<file path="src/rtl/lsu_port_pkg.sv">
// Shared ISA-level types for the load/store path: data widths, LSU fault codes
// and the LSU sequencing states.
package isa_types;

    localparam int XLEN = 32;

    typedef enum logic [1:0] {
        write_byte = 2'd0,
        write_half = 2'd1,
        write_word = 2'd2
    } write_width_t;

    typedef enum logic [1:0] {
        FAULT_NONE             = 2'd0,
        FAULT_MISALIGNED_STORE = 2'd1,
        FAULT_ACCESS           = 2'd2
    } lsu_fault_t;

    typedef enum logic [2:0] {
        IDLE     = 3'd0,
        ISSUE_LO = 3'd1,
        ISSUE_HI = 3'd2,
        WAIT     = 3'd3,
        RESP     = 3'd4
    } lsu_state_t;

    function automatic logic [2:0] width_bytes(write_width_t w);
        case (w)
            write_byte: width_bytes = 3'd1;
            write_half: width_bytes = 3'd2;
            write_word: width_bytes = 3'd4;
            default:    width_bytes = 3'd4;
        endcase
    endfunction

endpackage

</file>
<file path="src/rtl/lsu_port_if.sv">
// Request/response handshake between the execute stage (master) and the
// load/store port (slave).
interface lsu_port_if;
    import isa_types::*;

    logic             req_valid;
    logic             req_ready;
    logic             req_store;
    write_width_t     req_width;
    logic             req_unsigned;
    logic [XLEN-1:0]  req_addr;
    logic [XLEN-1:0]  req_wdata;
    logic             resp_valid;
    logic             resp_ready;
    logic [XLEN-1:0]  resp_rdata;
    lsu_fault_t       resp_fault;

    modport master (
        output req_valid, req_store, req_width, req_unsigned, req_addr, req_wdata, resp_ready,
        input  req_ready, resp_valid, resp_rdata, resp_fault
    );

    modport slave (
        input  req_valid, req_store, req_width, req_unsigned, req_addr, req_wdata, resp_ready,
        output req_ready, resp_valid, resp_rdata, resp_fault
    );

endinterface

</file>
<file path="src/rtl/lsu_port_load_extend.sv">
// Sign/zero extension of right-aligned load data to XLEN.
module load_extend
    import isa_types::*;
(
    input  write_width_t    width,
    input  logic            is_unsigned,
    input  logic [XLEN-1:0] raw,
    output logic [XLEN-1:0] result
);

    // Replicate the top bit of the loaded field unless zero-extension is requested.
    always_comb begin
        result = raw;
        case (width)
            write_byte: result = {{(XLEN-8){~is_unsigned & raw[7]}}, raw[7:0]};
            write_half: result = {{(XLEN-16){~is_unsigned & raw[15]}}, raw[15:0]};
            write_word: result = raw;
            default:    result = raw;
        endcase
    end

endmodule

</file>
<file path="src/rtl/lsu_port.sv">
// Load/store initiator: one request at a time, split loads across word
// boundaries, faults on out-of-range accesses and word-crossing stores.
module lsu_port
    import isa_types::*;
#(
    parameter int MEM_BYTES = 1024
) (
    input  logic            clock,
    input  logic            reset,
    lsu_port_if.slave       bus,
    output logic [XLEN-1:0] mem_addr,
    output write_width_t    mem_wwidth,
    output logic            mem_wenable,
    output logic [XLEN-1:0] mem_wdata,
    input  logic [XLEN-1:0] mem_rdata
);

    localparam logic [XLEN:0] MEM_LIMIT = (XLEN+1)'(MEM_BYTES);

    lsu_state_t      state_r;
    logic            store_r;
    logic            unsigned_r;
    logic            split_r;
    write_width_t    width_r;
    logic [XLEN-1:0] addr_r;
    logic [XLEN-1:0] lo_r;
    logic            req_ready_r;
    logic            resp_valid_r;
    logic [XLEN-1:0] resp_rdata_r;
    lsu_fault_t      resp_fault_r;
    logic [XLEN-1:0] mem_addr_r;
    write_width_t    mem_wwidth_r;
    logic            mem_wenable_r;
    logic [XLEN-1:0] mem_wdata_r;

    logic [2:0]      req_nbytes_s;
    logic [XLEN:0]   req_last_s;
    logic            req_cross_s;
    lsu_fault_t      req_fault_s;
    logic [1:0]      lo_lanes_s;
    logic [4:0]      merge_shift_s;
    logic [XLEN-1:0] lo_keep_s;
    logic [XLEN-1:0] merged_s;
    logic [XLEN-1:0] ext_s;

    // Fault classification of the incoming request; the extra top bit catches address wrap.
    always_comb begin
        req_nbytes_s = width_bytes(bus.req_width);
        req_last_s   = {1'b0, bus.req_addr} + {{(XLEN-2){1'b0}}, req_nbytes_s}
                       - {{XLEN{1'b0}}, 1'b1};
        req_cross_s  = ({1'b0, bus.req_addr[1:0]} + req_nbytes_s) > 3'd4;
        if (req_last_s >= MEM_LIMIT) begin
            req_fault_s = FAULT_ACCESS;
        end else if (bus.req_store && req_cross_s) begin
            req_fault_s = FAULT_MISALIGNED_STORE;
        end else begin
            req_fault_s = FAULT_NONE;
        end
    end

    // Split-load merge: low part keeps 4-off bytes, high word lands above it (shift <= 24).
    always_comb begin
        lo_lanes_s    = 2'(3'd4 - {1'b0, addr_r[1:0]});
        merge_shift_s = {lo_lanes_s, 3'b000};
        lo_keep_s     = mem_rdata & ({XLEN{1'b1}} >> {addr_r[1:0], 3'b000});
        if (split_r) begin
            merged_s = lo_r | (mem_rdata << merge_shift_s);
        end else begin
            merged_s = mem_rdata;
        end
    end

    load_extend u_load_extend (
        .width       (width_r),
        .is_unsigned (unsigned_r),
        .raw         (merged_s),
        .result      (ext_s)
    );

    // Request sequencing with all bus and RAM outputs registered.
    always_ff @(posedge clock or posedge reset) begin
        if (reset) begin
            state_r       <= IDLE;
            store_r       <= 1'b0;
            unsigned_r    <= 1'b0;
            split_r       <= 1'b0;
            width_r       <= write_word;
            addr_r        <= {XLEN{1'b0}};
            lo_r          <= {XLEN{1'b0}};
            req_ready_r   <= 1'b1;
            resp_valid_r  <= 1'b0;
            resp_rdata_r  <= {XLEN{1'b0}};
            resp_fault_r  <= FAULT_NONE;
            mem_addr_r    <= {XLEN{1'b0}};
            mem_wwidth_r  <= write_word;
            mem_wenable_r <= 1'b0;
            mem_wdata_r   <= {XLEN{1'b0}};
        end else begin
            case (state_r)
                IDLE: begin
                    if (bus.req_valid) begin
                        req_ready_r <= 1'b0;
                        store_r     <= bus.req_store;
                        unsigned_r  <= bus.req_unsigned;
                        width_r     <= bus.req_width;
                        addr_r      <= bus.req_addr;
                        split_r     <= req_cross_s & ~bus.req_store;
                        if (req_fault_s != FAULT_NONE) begin
                            state_r      <= RESP;
                            resp_valid_r <= 1'b1;
                            resp_fault_r <= req_fault_s;
                            resp_rdata_r <= {XLEN{1'b0}};
                        end else begin
                            state_r       <= ISSUE_LO;
                            mem_addr_r    <= bus.req_addr;
                            mem_wwidth_r  <= bus.req_width;
                            mem_wenable_r <= bus.req_store;
                            mem_wdata_r   <= bus.req_wdata;
                        end
                    end
                end
                ISSUE_LO: begin
                    mem_wenable_r <= 1'b0;
                    if (store_r) begin
                        state_r      <= RESP;
                        resp_valid_r <= 1'b1;
                        resp_fault_r <= FAULT_NONE;
                        resp_rdata_r <= {XLEN{1'b0}};
                    end else if (split_r) begin
                        state_r      <= ISSUE_HI;
                        mem_addr_r   <= {addr_r[XLEN-1:2] + (XLEN-2)'(1), 2'b00};
                        mem_wwidth_r <= write_word;
                    end else begin
                        state_r <= WAIT;
                    end
                end
                ISSUE_HI: begin
                    lo_r    <= lo_keep_s;
                    state_r <= WAIT;
                end
                WAIT: begin
                    resp_rdata_r <= ext_s;
                    resp_fault_r <= FAULT_NONE;
                    resp_valid_r <= 1'b1;
                    state_r      <= RESP;
                end
                RESP: begin
                    if (bus.resp_ready) begin
                        resp_valid_r <= 1'b0;
                        resp_rdata_r <= {XLEN{1'b0}};
                        resp_fault_r <= FAULT_NONE;
                        req_ready_r  <= 1'b1;
                        state_r      <= IDLE;
                    end
                end
                default: begin
                    state_r       <= IDLE;
                    req_ready_r   <= 1'b1;
                    resp_valid_r  <= 1'b0;
                    mem_wenable_r <= 1'b0;
                end
            endcase
        end
    end

    assign bus.req_ready  = req_ready_r;
    assign bus.resp_valid = resp_valid_r;
    assign bus.resp_rdata = resp_rdata_r;
    assign bus.resp_fault = resp_fault_r;
    assign mem_addr       = mem_addr_r;
    assign mem_wwidth     = mem_wwidth_r;
    assign mem_wenable    = mem_wenable_r;
    assign mem_wdata      = mem_wdata_r;

endmodule

</file>
<file path="src/flat_wrapper.sv">
// flat-port wrapper written by rule: the top's interface ports become plain ports
module lsu_port_flat import isa_types::*;
#(
    parameter int MEM_BYTES = 1024
)
  (clock, reset, mem_addr, mem_wwidth, mem_wenable, mem_wdata, mem_rdata, bus_req_valid, bus_req_store, bus_req_width, bus_req_unsigned, bus_req_addr, bus_req_wdata, bus_resp_ready, bus_req_ready, bus_resp_valid, bus_resp_rdata, bus_resp_fault);
  lsu_port_if bus_i ();
  input  logic clock;
  input  logic reset;
  output logic [XLEN-1:0] mem_addr;
  output write_width_t mem_wwidth;
  output logic mem_wenable;
  output logic [XLEN-1:0] mem_wdata;
  input  logic [XLEN-1:0] mem_rdata;
  input wire logic [$bits(bus_i.req_valid)-1:0] bus_req_valid;
  input wire logic [$bits(bus_i.req_store)-1:0] bus_req_store;
  input wire logic [$bits(bus_i.req_width)-1:0] bus_req_width;
  input wire logic [$bits(bus_i.req_unsigned)-1:0] bus_req_unsigned;
  input wire logic [$bits(bus_i.req_addr)-1:0] bus_req_addr;
  input wire logic [$bits(bus_i.req_wdata)-1:0] bus_req_wdata;
  input wire logic [$bits(bus_i.resp_ready)-1:0] bus_resp_ready;
  output wire logic [$bits(bus_i.req_ready)-1:0] bus_req_ready;
  output wire logic [$bits(bus_i.resp_valid)-1:0] bus_resp_valid;
  output wire logic [$bits(bus_i.resp_rdata)-1:0] bus_resp_rdata;
  output wire logic [$bits(bus_i.resp_fault)-1:0] bus_resp_fault;
  assign bus_i.req_valid = bus_req_valid;
  assign bus_i.req_store = bus_req_store;
  assign bus_i.req_width = bus_req_width;
  assign bus_i.req_unsigned = bus_req_unsigned;
  assign bus_i.req_addr = bus_req_addr;
  assign bus_i.req_wdata = bus_req_wdata;
  assign bus_i.resp_ready = bus_resp_ready;
  assign bus_req_ready = bus_i.req_ready;
  assign bus_resp_valid = bus_i.resp_valid;
  assign bus_resp_rdata = bus_i.resp_rdata;
  assign bus_resp_fault = bus_i.resp_fault;
  lsu_port #(.MEM_BYTES(MEM_BYTES)) u_core (.clock(clock), .reset(reset), .bus(bus_i), .mem_addr(mem_addr), .mem_wwidth(mem_wwidth), .mem_wenable(mem_wenable), .mem_wdata(mem_wdata), .mem_rdata(mem_rdata));
endmodule
</file>
<file path="config.mk">
export PLATFORM = ihp-sg13g2
export DESIGN_NAME = lsu_port_flat
export DESIGN_NICKNAME = d
export VERILOG_FILES = /design/src/rtl/lsu_port_pkg.sv /design/src/rtl/lsu_port_if.sv /design/src/rtl/lsu_port_load_extend.sv /design/src/rtl/lsu_port.sv /design/src/flat_wrapper.sv
export SDC_FILE = /design/constraint.sdc
export NUM_CORES = 1
export LEC_CHECK = 0
export BUFFER_PORTS_ARGS = -buffer_cell sg13g2_buf_2
export CORE_MARGIN = 24
export CORE_UTILIZATION = 38
export DETAILED_ROUTE_END_ITERATION = 16
export GPL_TIMING_DRIVEN = 1
export SLEW_MARGIN = 25
export SYNTH_ARGS = -nofsm -noshare
export SYNTH_HDL_FRONTEND = slang
export SYNTH_HIERARCHICAL = 1
export SYNTH_SLANG_ARGS = --single-unit
export TNS_END_PERCENT = 50
</file>
<file path="constraint.sdc">
create_clock -name clock -period 8.7 [get_ports clock]
set_input_delay 0.87 -clock clock [delete_from_list [all_inputs] [get_ports clock]]
set_output_delay 0.87 -clock clock [all_outputs]
set_load 0.05 [all_outputs]
</file>
==> results of run 1 <==
[area by class of cell]
cell class	count	area, µm²	area share
inverter	111	606	0.0256
clock buffer	49	1500	0.0635
clock inverter	15	81.6	0.00345
timing repair buffer	348	2900	0.122
sequential	175	8570	0.362
multi-input combinational	886	10000	0.423
[kinds of logic after synthesis]
family / after synthesis / synth area share
AND/OR/NAND/NOR: 393 / 0.183
multiplexers: 119 / 0.110
buffers and inverters: 240 / 0.0932
flip-flops: 175 / 0.418
AO/OA/AOI/OAI: 327 / 0.163
XOR/XNOR: 47 / 0.0333
[worst register-to-register path, delay by kind of cell (launching register included)]
| family | cells | stage delay [ps] |
|---|---|---|
| DFF | 1 | 190 |
| buffers and inverters | 3 | 600 |
| and+or+nand+nor | 6 | 1150 |
| muxes | 1 | 180 |
[sequential cells by signal, summed over array words and instances, names as in the netlist, 2 cells and up]
| register | flops |
|---|---|
| u_core/state_r | 3 |
| u_core/bus.resp_rdata | 32 |
| u_core/bus.resp_fault | 2 |
| u_core/mem_addr | 32 |
| u_core/mem_wwidth | 2 |
| u_core/width_r | 2 |
| u_core/addr_r | 32 |
| u_core/lo_r | 32 |
| u_core/mem_wdata | 32 |
[worst min-delay path by stage]
stage / to
global route: u_core/lo_r[18]$_DFFE_PP0P_
global placement: u_core/state_r[1]$_DFFE_PP0P_
floorplan: u_core/lo_r[16]$_DFFE_PP0P_
CTS: u_core/state_r[1]$_DFFE_PP0P_
finish: u_core/state_r[1]$_DFFE_PP0P_
detailed placement: u_core/state_r[1]$_DFFE_PP0P_
[stage by stage]
| stage | cell area, µm² | utilization |
|---|---|---|
| after floorplan | 20500 | - |
| after global placement | 22100 | 0.420 |
| after detailed placement | 22100 | 0.420 |
| after CTS | 23700 | 0.450 |
| after global routing | 23700 | 0.450 |
| final | 23700 | 0.450 |
[routing by layer]
layer	GRT usage	vias up	share of wire
Metal1	-	5252	-
Metal2	0.210	4943	0.53
Metal3	0.130	284	0.43
Metal4	0.00165	4	0.034
Metal5	0	-	0.00068
[where the power goes]
part / total [µW] / internal [µW] / switching, µW
Clock: 829 / 551 / 276
Sequential: 1160 / 1130 / 31.8
Combinational: 314 / 134 / 180
Total: 2300 / 1810 / 488
[cells in the final DEF, fill, tap and decap left out]
cell / synthesis / layout
nand2b_1: 19 / 19
a21o_1: 46 / 46
and4_1: 16 / 16
and3_2: 3 / 3
buf_8: 16 / 33
nor2_1: 59 / 59
or4_1: 5 / 5
dfrbpq_1: 175 / 175
and3_1: 5 / 5
nand3_1: 85 / 85
nand4_1: 24 / 24
nand2_1: 61 / 61
nor3_2: 4 / 4
o21ai_1: 140 / 140
nor3_1: 20 / 20
and2_1: 35 / 35
or2_1: 11 / 11
nor2_2: 2 / 2
nor2b_1: 9 / 9
a21oi_2: 2 / 2
xor2_1: 25 / 25
a22oi_1: 72 / 72
buf_16: 0 / 16
nor4_1: 17 / 17
mux2_1: 113 / 113
mux2_2: 1 / 1
xnor2_1: 22 / 22
inv_1: 110 / 125
inv_2: 1 / 1
a21oi_1: 55 / 55
or3_1: 4 / 4
buf_1: 83 / 142
nand3b_1: 5 / 5
a221oi_1: 12 / 12
nor4_2: 9 / 9
buf_2: 20 / 206
mux4_1: 5 / 5
==> summary.md, run 1 <==
| Metric | Value |
|---|---|
| Outcome | complete, but fails checks |
| Failing checks | fanout limit |
| Crit-path max cell delay | approximately 320 ps |
| Most common library cells after synthesis | dfrbpq_1, o21ai_1, mux2_1 |
| Placer Congestion | 0.544 |
| Final Hold Slack | 281 ps |
| Total grt overflow | 0 |
| Dominant cell by count in the synthesized netlist | dfrbpq_1 |
| Mapped Area | 20500 µm² |
| Worst Setup SP | bus_req_addr[13] |
| Antenna viol nets, final | 0 |
| Count of final hold-check violations | 0 |
| Drt pass-1 iters | 5 |
| Initial antenna violation count | 0 |
| Post-Place Cells | 1520 |
| CTS Root Buffer Type | buf_8 |
| Crit-path max FO | 8 |
| Seq cells post-synth | around 180 |
| Fin crit share | 0.391 |
| Max cap viols | 0 |
| Num CTS Buffers | between 40 and 50 |
| Drt first-iter violations | 622 |
| Max Slew Vio Count | 0 |
| Yosys cell types | 37 |
| Rows | 60 |
| # clock sinks | 175 |
| Post-Synthesis Cells | 1301 |
| Io pins | approximately 210 |
| Wire length on Metal2 | ~27000 µm |
| RSZ-0062 raised after global routing | no |
| GRT Total Usage | 0.0833 |
| Post-CTS sizing | 0 |
| Fillers | 3175 |
| Worst vdd ir | 1.62 mV |
| Final setup vio count | 0 |
| Non-filler instance count after layout | 1584 |
| Leak Pwr | approximately 2 µW |
| Hold Path Class | register to register |
| Most frequent cell on the critical path | buf_1 |
| Largest net degree at the start of global routing | 17 |
| Seq/Total Area, Yosys | 0.418 |
| Worst EP required | 8940 ps |
| DR vias/cell | 6.62 |
| Htree depth | 5 |
| Post-Route WL | 51100 µm |
| Skew-Pair Late Insertion Delay | 380 ps |
| Crit-path cells | buf_2 > buf_1 > and3_2 > a22oi_1 > nor2_1 > a221oi_1 > mux2_1 > nor4_1 > and4_1 > nand3_1 > buf_1 > buf_1 > buf_1 > o21ai_1 |
| Share of cells above drive strength 1 | 0.175 |
| Measured slew at the worst slew-check pin | 451 ps |
| Slew Limit Headroom | 0.820 |
| DP Worst Slack | 5030 ps |
| Crit start category | input pin |
| Routed length on Metal3 | 22200 µm |
| Worst path top cell family by delay | simple AND/OR/NAND/NOR gates |
| Die height | between 200 and 300 µm |
| Net count, final | 1675 |
| CTS max path bufs | 3 |
| Area grow syn2layout | 15.5% |
| CP max-delay cell | a221oi_1 |
| WP buf/inv | 5 |
| DR WL/cell | 32.3 µm |
| Syn nets | 1405 |
| Clock Pin Slew Worst Setup and Hold Paths | 30 ps |
| Reg2reg start | u_core/state_r[2]$_DFFE_PP0P_ |
| Ant. Diodes | 0 |
| Syn. warnings | 5 |
| Max-fanout violation count | 1 |
| # DRC | 0 |
| TritonCTS clock tree | built |
| Hold_sp | u_core/state_r[2]$_DFFE_PP0P_ |
| R2r setup slk | roughly 6500 ps |
| Area leader, netlist | dfrbpq_1 |
| CP endpoint | u_core/bus.resp_rdata[7]$_DFFE_PP0P_ |
| Tmin final | 3400 ps |
| Core area | between 50000 and 60000 µm² |
| Synth top area share | 0.418 |
| Critical Path Stages | 14 |
| HPWL after DPL | 41600 µm |
| Starting Density | 0.389 |
| Via count | 10500 |
| # hold bufs at CTS | 0 |
| Metal4 Wirelength | 1730 µm |
| RR Endpoint | u_core/mem_wdata[12]$_DFFE_PP0P_ |
| TAP cells | 0 |
| Worst endpoint data arrival time | 3640 ps |
| Hold path cells | 1 |
| Crit path kind | input pin to register |
| Number of global-route vias before repair | about 10000 |
| PnR Total Power | 2300 µW |
| Crit. End Element | register |
| Setup Fix Bufs, Post-CTS | 0 |
| Synth area leaders | dfrbpq_1, mux2_1, o21ai_1 |
| Final setup margin | between 5000 and 6000 ps |
| Worst Skew | 12.7 ps |
| Setup TNS Final | 0 ps |
| Die area | 78600 µm² |
| Avg Inst Size Synth | 15.8 µm² |
| First-pass GRT wire length | 75600 µm |
| Power per cell area | 97.2 nW/µm² |
| Most common flop cell mapped by yosys | dfrbpq_1 |
| Cells on worst reg2reg path | 10 |
| Fmax | 0.294 GHz |
| Die W | 280 µm |
| PortBufs | 206 |
No activity file was read; power rests on OpenSTA's default activity.
==> run 2: changes to the inputs <==
ABC_AREA = 1   (was unset)
clock period = 3.3 ns   (was 8.7 ns; I/O delays follow)
==> run 2 against run 1 <==
  * The run still ends with fanout limit unresolved
  * Critical endpoint is now u_core/mem_addr[29]$_DFFE_PP0P_
  * Setup slack lost 5000 ps
  * Non-clock buffer count shrank 21
  * Count of clock-buffer cells in the layout is the same
  * Worst hold slack lost 160 ps
  * Critical path depth grew 3
  * Via count shrank 2.8%
  * Final cell count grew 11%
  * Sequential power grew to 3.7 times the previous value
  * Design area shrank 4.8%
  * Power grew to 4.2 times the previous value
  * Sequential cell count is the same
  * Combinational power grew to 10 times the previous value
==> summary.md, run 2 <==
| Metric | Value |
|---|---|
| Power per cell area | 430 nW/µm² |
| Fmax | 0.334 GHz |
| Drt pass-1 iters | 5 |
| Hold Path Class | input pin to register |
| Slew Limit Headroom | 0.859 |
| Post-CTS sizing | 0 |
| GRT Total Usage | 0.0797 |
| Hold_sp | bus_req_wdata[31] |
| Starting Density | 0.387 |
| Final setup margin | 303 ps |
| Via count | 10200 |
| # DRC | 0 |
| TAP cells | 0 |
| # clock sinks | 175 |
| Net count, final | 1852 |
| CTS Root Buffer Type | buf_8 |
| Htree depth | 5 |
| Area leader, netlist | dfrbpq_1 |
| HPWL after DPL | 37100 µm |
| PortBufs | between 200 and 250 |
| Num CTS Buffers | 49 |
| Fillers | 3071 |
| First-pass GRT wire length | around 68000 µm |
| Avg Inst Size Synth | around 13 µm² |
| DR vias/cell | 5.79 |
| Setup TNS Final | 0 ps |
| Placer Congestion | 0.586 |
| Yosys cell types | 32 |
| Io pins | roughly 210 |
| Die W | about 270 µm |
| Max Slew Vio Count | 0 |
| Syn. warnings | 5 |
| Share of cells above drive strength 1 | 0.157 |
| Die area | 73600 µm² |
| Reg2reg start | u_core/addr_r[2]$_DFFE_PP0P_ |
| Failing checks | fanout limit |
| Leak Pwr | 1.75 µW |
| Worst Skew | 23.0 ps |
| Most common flop cell mapped by yosys | dfrbpq_1 |
| CTS max path bufs | 3 |
| Rows | between 50 and 60 |
| Commonest cells after routing, fill and taps aside | nand2_1, buf_2, inv_1 |
| Register Area | 8570 µm² |
| Worst vdd ir | around 7.4 mV |
| Number of global-route vias before repair | 10100 |
| Final setup vio count | 0 |
| Max-fanout violation count | 1 |
| Max cap viols | 0 |
| Measured slew at the worst slew-check pin | 352 ps |
| Outcome | complete, but fails checks |
| TritonCTS clock tree | built |
| Core area | between 40000 and 50000 µm² |
| DR WL/cell | 25.8 µm |
| Crit. End Element | register |
| Area grow syn2layout | 19.1% |
| Syn nets | 1563 |
| Drt first-iter violations | 455 |
| # hold bufs at CTS | 0 |
| Commonest non-fill, non-tap cell in the layout | nand2_1 |
| Tmin final | 3000 ps |
| Die height | 271 µm |
| Count of final hold-check violations | 0 |
| Largest net degree at the start of global routing | 17 |
| Most common library cells after synthesis | nand2_1, inv_1, dfrbpq_1 |
| Initial antenna violation count | 0 |
| Crit start category | register |
| Dominant cell by count in the synthesized netlist | nand2_1 |
| Area of the multi-input gates | 8620 µm² |
| Synth top area share | 0.453 |
| Post-Synthesis Cells | 1459 |
| Worst endpoint data arrival time | 3240 ps |
| Crit path kind | register to register |
| DP Worst Slack | 269 ps |
| Ant. Diodes | 0 |
| Worst Setup SP | u_core/addr_r[2]$_DFFE_PP0P_ |
| Crit-path max FO | 6 |
| Post-Route WL | 45500 µm |
| Antenna viol nets, final | 0 |
| Skew-Pair Late Insertion Delay | approximately 380 ps |
| Seq cells post-synth | 175 |
| Total grt overflow | 0 |
| Fin crit share | 0.908 |
| Mapped Area | 18900 µm² |
| Seq/Total Area, Yosys | 0.453 |
| Worst EP required | 3540 ps |
| Clock Pin Slew Worst Setup and Hold Paths | 30 ps |
| Synth area leaders | dfrbpq_1, nand2_1, o21ai_1 |
-- run 2: path summary, 6_finish.rpt --
check                                                             to  slack (ps)  cells past startpoint
worst min-delay path                u_core/mem_wdata[31]$_DFFE_PP0P_         120                      3
worst max-delay path                 u_core/mem_addr[29]$_DFFE_PP0P_         300                     17
min in group asynchronous       u_core/bus.resp_fault[0]$_DFFE_PP0P_         200                      2
worst min register to register        u_core/mem_addr[8]$_DFFE_PP0P_         280                      2
worst max register to register       u_core/mem_addr[29]$_DFFE_PP0P_         300                     17
max in group asynchronous       u_core/bus.resp_rdata[9]$_DFFE_PP0P_        2220                      6
-- run 2: where the power goes --
group	switching (µW)	internal, µW
clock network	737	1450
registers	258	3990
logic	2250	1020
total	3240	6460
-- run 2: metrics by stage --
stage / hold WS [ps] / cells / power [µW] / cell area [µm²] / utilization
after detailed placement: 277 / 1695 / 7540 / 21000 / 0.428
final: 123 / 1761 / 9700 / 22600 / 0.461
after global placement: 276 / 1695 / 7490 / 21000 / 0.428
after global routing: 49.4 / 1761 / 10200 / 22600 / 0.461
after floorplan: 266 / 1459 / 6540 / 18900 / -
after CTS: 90.7 / 1759 / 9760 / 22500 / 0.461
-- run 2: timing repair --
| action | 4_1_cts | 5_1_grt |
|---|---|---|
| setup endpoints to repair | 0 | 3 |
| setup buffers | 0 | 2 |
| hold endpoints to repair | 0 | 0 |
-- run 2: kinds of logic (layout without fill, tap and decap cells) --
group / count (synthesis) / after routing / share of synthesized area
flops: 175 / 175 / 0.453
simple gates: 722 / 722 / 0.296
compound gates: 241 / 241 / 0.121
mux: 5 / 5 / 0.00479
xor+xnor: 44 / 44 / 0.0337
buf+inv: 272 / 574 / 0.0922
-- run 2: area by class of cell --
type	instances	share of cell area
Multi-Input combinational cell	1012	0.382
Sequential cell	175	0.380
Clock inverter	15	0.00362
Timing Repair Buffer	327	0.123
Inverter	183	0.0446
Clock buffer	49	0.0667
-- run 2: critical path: stages, from the launching register on --
cell,delay [ps]
dfrbpq_1,230
nand3_1,230
nor3_2,180
nand4_1,280
nor3_2,200
nand4_1,170
buf_2,120
nor3_2,160
nand4_1,200
nor3_2,170
nand4_1,210
nor3_2,230
nand3_1,160
nand2_1,60
nand3_1,70
nand2_1,60
nand2_1,110
nand2_2,50
-- run 2: routing by layer --
metal / routed length [µm] / GRT usage / vias up
Metal5: 4 / 0 / -
Metal4: 1280 / 0.000471 / 2
Metal3: 20700 / 0.131 / 225
Metal2: 23500 / 0.193 / 4644
Metal1: - / - / 5319
